<file path="src/rtl/fq_pkg.sv">
// Shared types and constants for the per-flow store-and-forward ingress buffer.
package fq_pkg;

    localparam int FQ_WORD_W  = 64;
    localparam int FQ_LEN_LSB = 0;
    localparam int FQ_LEN_W   = 8;

    typedef logic [FQ_WORD_W-1:0] fq_word_t;
    typedef logic [FQ_LEN_W-1:0]  fq_len_t;

    typedef enum logic [1:0] {
        IDLE,
        STORE,
        DROP
    } fq_ff_state_t;

    // Packet length (in words, header included) carried by a header word.
    function automatic fq_len_t fq_hdr_len(input fq_word_t word);
        return word[FQ_LEN_LSB +: FQ_LEN_W];
    endfunction

endpackage

</file>
<file path="src/rtl/fq_ram.sv">
// Simple dual-port word store: one synchronous write port, one asynchronous
// (show-ahead) read port.
module fq_ram
    import fq_pkg::*;
#(
    parameter int DEPTH_LOG2 = 6
) (
    input  logic                  clk,
    input  logic                  we,
    input  logic [DEPTH_LOG2-1:0] wr_addr,
    input  fq_word_t              wr_data,
    input  logic [DEPTH_LOG2-1:0] rd_addr,
    output fq_word_t              rd_data
);

    fq_word_t mem [2**DEPTH_LOG2];

    always_ff @(posedge clk) begin
        if (we) begin
            mem[wr_addr] <= wr_data;
        end
    end

    assign rd_data = mem[rd_addr];

endmodule

</file>
<file path="src/rtl/fq_flow_fifo.sv">
// Per-flow packet buffer: words become readable only after their whole packet
// has been committed; oversize or malformed packets are dropped whole.
module fq_flow_fifo
    import fq_pkg::*;
#(
    parameter int DEPTH_LOG2 = 6
) (
    input  logic                 clk,
    input  logic                 rst_n,
    input  logic                 in_valid,
    input  logic                 in_sop,
    input  logic                 in_eop,
    input  logic [FQ_WORD_W-1:0] in_data,
    input  logic                 fifo_rdreq,
    output logic                 fifo_empty,
    output logic [FQ_WORD_W-1:0] fifo_data,
    output logic [DEPTH_LOG2:0]  pkt_count,
    output logic [15:0]          drop_count,
    output logic                 err_len
);

    localparam int PW = DEPTH_LOG2 + 1;
    localparam logic [PW-1:0] DEPTH   = {1'b1, {DEPTH_LOG2{1'b0}}};
    localparam logic [PW-1:0] PTR_ONE = PW'(1);
    localparam fq_len_t       LEN_ONE = FQ_LEN_W'(1);

    fq_ff_state_t state_reg, state_next;
    fq_len_t      remaining_reg, remaining_next;
    logic [PW-1:0] wr_ptr_reg, wr_ptr_next;
    logic [PW-1:0] commit_ptr_reg, commit_ptr_next;
    logic [PW-1:0] rd_ptr_reg;
    fq_len_t      rd_left_reg;
    logic [DEPTH_LOG2:0] pkt_count_reg;
    logic [15:0]  drop_count_reg;
    logic         err_len_reg;

    logic                  ram_we;
    logic [DEPTH_LOG2-1:0] ram_wr_addr;
    fq_word_t              ram_rd_data;

    fq_len_t       hdr_len;
    logic [PW-1:0] hdr_free;
    logic          hdr_fits;
    logic [1:0]    drop_add;
    logic          err_set;
    logic          commit_inc;
    logic          pop;
    logic          hdr_pop;
    logic [16:0]   drop_sum;

    fq_ram #(
        .DEPTH_LOG2(DEPTH_LOG2)
    ) u_ram (
        .clk     (clk),
        .we      (ram_we),
        .wr_addr (ram_wr_addr),
        .wr_data (in_data),
        .rd_addr (rd_ptr_reg[DEPTH_LOG2-1:0]),
        .rd_data (ram_rd_data)
    );

    // A header always lands at commit_ptr (any aborted packet is rolled back
    // first), so its space check is taken against the committed fill level.
    assign hdr_len  = fq_hdr_len(in_data);
    assign hdr_free = DEPTH - (commit_ptr_reg - rd_ptr_reg);
    assign hdr_fits = (hdr_len != '0) && (32'(hdr_len) <= 32'(hdr_free));

    always_comb begin
        state_next      = state_reg;
        remaining_next  = remaining_reg;
        wr_ptr_next     = wr_ptr_reg;
        commit_ptr_next = commit_ptr_reg;
        ram_we          = 1'b0;
        ram_wr_addr     = wr_ptr_reg[DEPTH_LOG2-1:0];
        drop_add        = 2'd0;
        err_set         = 1'b0;
        commit_inc      = 1'b0;

        if (in_valid && in_sop) begin
            wr_ptr_next = commit_ptr_reg;
            if (state_reg == STORE) begin
                err_set  = 1'b1;
                drop_add = 2'd1;
            end
            if (!hdr_fits) begin
                drop_add   = drop_add + 2'd1;
                state_next = in_eop ? IDLE : DROP;
            end else begin
                ram_we      = 1'b1;
                ram_wr_addr = commit_ptr_reg[DEPTH_LOG2-1:0];
                if (hdr_len == LEN_ONE) begin
                    if (in_eop) begin
                        commit_ptr_next = commit_ptr_reg + PTR_ONE;
                        wr_ptr_next     = commit_ptr_reg + PTR_ONE;
                        commit_inc      = 1'b1;
                        state_next      = IDLE;
                    end else begin
                        err_set    = 1'b1;
                        drop_add   = drop_add + 2'd1;
                        state_next = DROP;
                    end
                end else if (in_eop) begin
                    err_set    = 1'b1;
                    drop_add   = drop_add + 2'd1;
                    state_next = IDLE;
                end else begin
                    wr_ptr_next    = commit_ptr_reg + PTR_ONE;
                    remaining_next = hdr_len - LEN_ONE;
                    state_next     = STORE;
                end
            end
        end else if (in_valid) begin
            case (state_reg)
                STORE: begin
                    ram_we         = 1'b1;
                    remaining_next = remaining_reg - LEN_ONE;
                    if (in_eop && remaining_reg == LEN_ONE) begin
                        commit_ptr_next = wr_ptr_reg + PTR_ONE;
                        wr_ptr_next     = wr_ptr_reg + PTR_ONE;
                        commit_inc      = 1'b1;
                        state_next      = IDLE;
                    end else if (in_eop || remaining_reg == LEN_ONE) begin
                        wr_ptr_next = commit_ptr_reg;
                        err_set     = 1'b1;
                        drop_add    = 2'd1;
                        state_next  = in_eop ? IDLE : DROP;
                    end else begin
                        wr_ptr_next = wr_ptr_reg + PTR_ONE;
                    end
                end
                DROP: begin
                    if (in_eop) begin
                        state_next = IDLE;
                    end
                end
                default: begin
                end
            endcase
        end
    end

    // rd_left counts words still to pop in the packet being read; zero means
    // the head word is a header.
    assign pop      = fifo_rdreq && !fifo_empty;
    assign hdr_pop  = pop && (rd_left_reg == '0);
    assign drop_sum = {1'b0, drop_count_reg} + 17'(drop_add);

    always_ff @(posedge clk or negedge rst_n) begin
        if (!rst_n) begin
            state_reg      <= IDLE;
            remaining_reg  <= '0;
            wr_ptr_reg     <= '0;
            commit_ptr_reg <= '0;
            rd_ptr_reg     <= '0;
            rd_left_reg    <= '0;
            pkt_count_reg  <= '0;
            drop_count_reg <= '0;
            err_len_reg    <= 1'b0;
        end else begin
            state_reg      <= state_next;
            remaining_reg  <= remaining_next;
            wr_ptr_reg     <= wr_ptr_next;
            commit_ptr_reg <= commit_ptr_next;
            if (pop) begin
                rd_ptr_reg <= rd_ptr_reg + PTR_ONE;
            end
            if (hdr_pop) begin
                rd_left_reg <= fq_hdr_len(ram_rd_data) - LEN_ONE;
            end else if (pop) begin
                rd_left_reg <= rd_left_reg - LEN_ONE;
            end
            if (commit_inc && !hdr_pop) begin
                pkt_count_reg <= pkt_count_reg + 1'b1;
            end else if (hdr_pop && !commit_inc) begin
                pkt_count_reg <= pkt_count_reg - 1'b1;
            end
            drop_count_reg <= drop_sum[16] ? 16'hFFFF : drop_sum[15:0];
            if (err_set) begin
                err_len_reg <= 1'b1;
            end
        end
    end

    assign fifo_empty = (commit_ptr_reg == rd_ptr_reg);
    assign fifo_data  = fifo_empty ? '0 : ram_rd_data;
    assign pkt_count  = pkt_count_reg;
    assign drop_count = drop_count_reg;
    assign err_len    = err_len_reg;

endmodule

</file>
<file path="config.mk">
export PLATFORM = ihp-sg13g2
export DESIGN_NAME = fq_flow_fifo
export DESIGN_NICKNAME = d
export VERILOG_FILES = /design/src/rtl/fq_pkg.sv /design/src/rtl/fq_ram.sv /design/src/rtl/fq_flow_fifo.sv
export SDC_FILE = /design/constraint.sdc
export NUM_CORES = 2
export LEC_CHECK = 0
export BUFFER_PORTS_ARGS = -buffer_cell sg13g2_buf_2
export CAP_MARGIN = 20
export CORE_ASPECT_RATIO = 1.2
export CORE_MARGIN = 35
export CORE_UTILIZATION = 27
export DETAILED_ROUTE_END_ITERATION = 8
export HOLD_SLACK_MARGIN = 0.12
export PLACE_DENSITY = 0.38
export SLEW_MARGIN = 20
export SYNTH_ARGS = -nofsm -noshare
export SYNTH_HDL_FRONTEND = slang
export SYNTH_HIERARCHICAL = 1
export SYNTH_SLANG_ARGS = --single-unit
</file>
<file path="constraint.sdc">
create_clock -name clk -period 4.6 [get_ports clk]
set_clock_uncertainty 0.1 [all_clocks]
set_input_delay 0.23 -clock clk [delete_from_list [all_inputs] [get_ports clk]]
set_output_delay 0.23 -clock clk [all_outputs]
set_load 0.02 [all_outputs]
</file>
==> impl_metrics.py <==
metrics = {
    "cells_and_area": {
        "largest_register_ffs": 4096,
        "fin_nets": 18600,
        "seq_area_sq_um": 204000,
        "area_growth_pct": 18.5,
        "layout_common_cells": "mux2_1, dfrbpq_1, tiehi, buf_1, mux4_1",
        "final_cells": 18600,
        "design_area_sq_um": 426000,
        "multi_input_area_sq_um": 134000,
        "drive_gt1_frac": 0.102,
        "fillers": 82600,
        "mostFrequentLayoutCell": "mux2_1",
    },
    "die": {
        "rows": 333,
        "core_sq_um": 1330000,
        "taps": 0,
        "die_area_sq_um": 1500000,
        "fp.dieW_mm": 1.12,
        "die_y_mm": 1.33,
        "start_util": 0.271,
        "ios": 159,
    },
    "timing": {
        "grt_setup_unrepaired": "yes",
        "final_max_slew_viol_count": 0,
        "period_needed_ns": 4.52,
        "maxSlewHeadroom": 0.674,
        "fmax_ghz": 0.221,
        "finalSetupTns_ns": 0,
        "fin_crit_sh": 0.983,
        "drv_fanout": 6,
        "finalSetupViolCount": 0,
        "tightest_slew_ns": 0.817,
        "hold_viol": 0,
    },
    "setup_path": {
        "r2r-start": "commit_ptr_reg[2]",
        "crit_chain": "dlygate4sd3_1 > buf_2 > dlygate4sd3_1 > buf_1 > or4_2 > nor4_1 > buf_1 > or2_1 > nor2_1 > nor2b_1 > a22oi_1 > nand3_1 > nand2_1 > buf_1 > mux2_1 > nor2b_1 > nand2_1 > nor2_2 > buf_2 > buf_1 > mux2_1",
        "reg2reg_slack_ns": 0.37,
        "cpMaxStageDelayCell": "dlygate4sd3_1",
        "cp-start-kind": "input port",
        "crit_path_end_kind": "flip-flop",
        "critPathRequiredTime_ns": 4.98,
        "critPathMostFrequentCell": "buf_1",
        "critPathKind": "input port to flip-flop",
        "cp_slowest_stage_delay_ns": 0.46,
        "reg2reg_depth": 17,
        "crit_path_max_fanout": 8,
        "worstPathArrival_ns": 4.90,
        "r2r-end": "u_ram/mem[20][31]",
    },
    "global_routing": {
        "grt_overflow_total": 0,
        "grt_max_degree": 17,
        "antenna_found_initial": 90,
        "grt.total_usage": 0.0896,
        "grt_pass1_vias": 127000,
        "grt_pass1_wl_mm": 1410,
    },
    "synth": {
        "ys_seq_area_frac": 0.567,
        "synth_mux_area_frac": 0.329,
        "synth_top_area_cell": "dfrbpq_1",
        "synth-xor-area-share": 0.00157,
        "synth_warnings": 4,
        "yosysUniqueCellTypes": 42,
        "synth-compound-area-share": 0.0190,
        "synthTopCellsByArea": "dfrbpq_1, mux2_1, mux4_1, buf_8, buf_1",
        "synth_comb_area_leader": "multiplexers",
        "synth_top_area_frac": 0.567,
        "ys_seq_elements": 4159,
        "netlist_area_sq_um": 360000,
        "ys.flop_type": "dfrbpq_1",
        "syn-mean-instance-area_sq_um": 28.4,
        "synth-simple-area-share": 0.0229,
        "netlist_instances": 12700,
    },
    "drt": {
        "ant_nets": 0,
        "drtIter0Drc": 5185,
        "wl_per_cell_um": 57.7,
        "wl_mm": 1070,
        "first_pass_iters": 5,
        "metal3_length_mm": 507,
        "vias": 115000,
        "wl_metal2_mm": 554,
        "drc_errors": 0,
        "route.metal4.wl_mm": 11.2,
        "viasPerCell": 6.18,
    },
    "pwr": {
        "leakage_nw": 59000,
        "powerDensity_nw_per_um2": 314,
        "ir_drop_mv": 10.7,
    },
    "run": {
        "drv_cap": 0,
    },
    "worst_hold_path": {
        "hp-class": "flip-flop to flip-flop",
        "hold_start": "rd_left_reg[5]",
        "min_path_cells": 1,
        "whs_endpoint": "rd_left_reg[5]",
    },
    "placement": {
        "gp_congestion": 0.468,
        "place_area_sq_um": 389000,
        "port_buffers": 158,
        "hpwl_mm": 815,
        "placedCellCount": 17600,
    },
    "cts": {
        "clkLatencyLatePin_ns": 0.63,
        "clockBufferDepth": 5,
        "cts-root-buf": "buf_16",
        "clkSinkCount": 4159,
        "clkSlewWorstSetupHoldPaths_ns": 0.03,
        "cts_tree": "done",
        "htree_num_levels": 7,
        "tritoncts.num_buffers": 717,
    },
    "run_status": {
        "failed_checks": "fanout limit",
        "status": "finished, violations left",
    },
}
-- power breakdown --
part           switching [mW]  internal (mW)  total [mW]
Sequential               3.16           61.4        64.6
Combinational            15.5           18.2        33.7
Clock                    12.4           23.0        35.4
Total                    31.0            103         134
-- worst max-delay path, delay by kind of cell --
kind,cells,cell delay [ns]
buffers and inverters,8,2.18
and+or+nand+nor,10,1.80
muxes,2,0.53
AOI/OAI and AO/OA,1,0.13
-- layer usage --
layer | track usage | part of all wire
Metal5 | 0.000281 | 0.0011
Metal4 | 0.000702 | 0.010
Metal3 | 0.156 | 0.47
Metal2 | 0.205 | 0.52
-- cells in the mapped netlist, drive strengths merged (22+ instances only) --
| master | n |
|---|---|
| mux2 | 4284 |
| dfrbpq | 4159 |
| buf | 1454 |
| mux4 | 1069 |
| o21ai | 247 |
| nor2 | 240 |
| a21oi | 208 |
| nand2 | 157 |
| nand2b | 144 |
| and2 | 130 |
| a22oi | 128 |
| a221oi | 71 |
| nand3 | 71 |
| nor3 | 68 |
| inv | 43 |
| nand4 | 25 |
| xnor2 | 23 |
| nor2b | 22 |
-- layout make-up --
cell class              instances  share of cell area
flip-flops and latches       4159               0.478
inverters                      43            0.000575
multi-input cells            6995               0.315
diodes                         14            0.000179
tie cells                    4096              0.0698
repair buffers               2552              0.0587
clock buffers                 725              0.0772
clock inverters                 1           0.0000128
-- how the worst max path moves through the flow --
stage | slack (ns) | startpoint | cells after the start | to
final | 0.08 | in_data[0] | 21 | u_ram/mem[20][31]
after global routing | -0.05 | rd_ptr_reg[1] | 15 | fifo_data[55]
after CTS | 0.001 | rd_ptr_reg[2] | 14 | fifo_data[50]
after detailed placement | -0.08 | rd_ptr_reg[2] | 15 | fifo_data[41]
after global placement | -0.23 | in_data[0] | 19 | u_ram/mem[42][25]
after floorplan | 1.68 | rd_ptr_reg[2] | 26 | u_ram/mem[0][43]
-- per-stage QoR --
stage | hold WS [ns] | setup slack (ns) | power, mW | util
after floorplan | 0.160 | 1.68 | 88.7 | -
after global placement | 0.171 | -0.234 | 99.3 | 0.293
after CTS | 0.120 | 0.00145 | 135 | 0.321
after global routing | 0.137 | -0.0535 | 139 | 0.321
final | 0.183 | 0.0785 | 134 | 0.321
after detailed placement | 0.176 | -0.0809 | 99.2 | 0.293
-- logic make-up after synthesis --
logic type,Yosys count
other cells,1
compound gates,673
flops,4159
mux,5353
simple gates,930
buf+inv,1497
xor+xnor,39
-- repair_timing --
| item | CTS | global route |
|---|---|---|
| pin swaps | 11 | 29 |
| hold buffers | 167 | 1 |
| setup buffers | 11 | 54 |
| resized for setup | 228 | 84 |
| setup endpoints to repair | 63 | 682 |
| hold endpoints to repair | 3368 | 4 |
(Power assumes the default switching activity.)
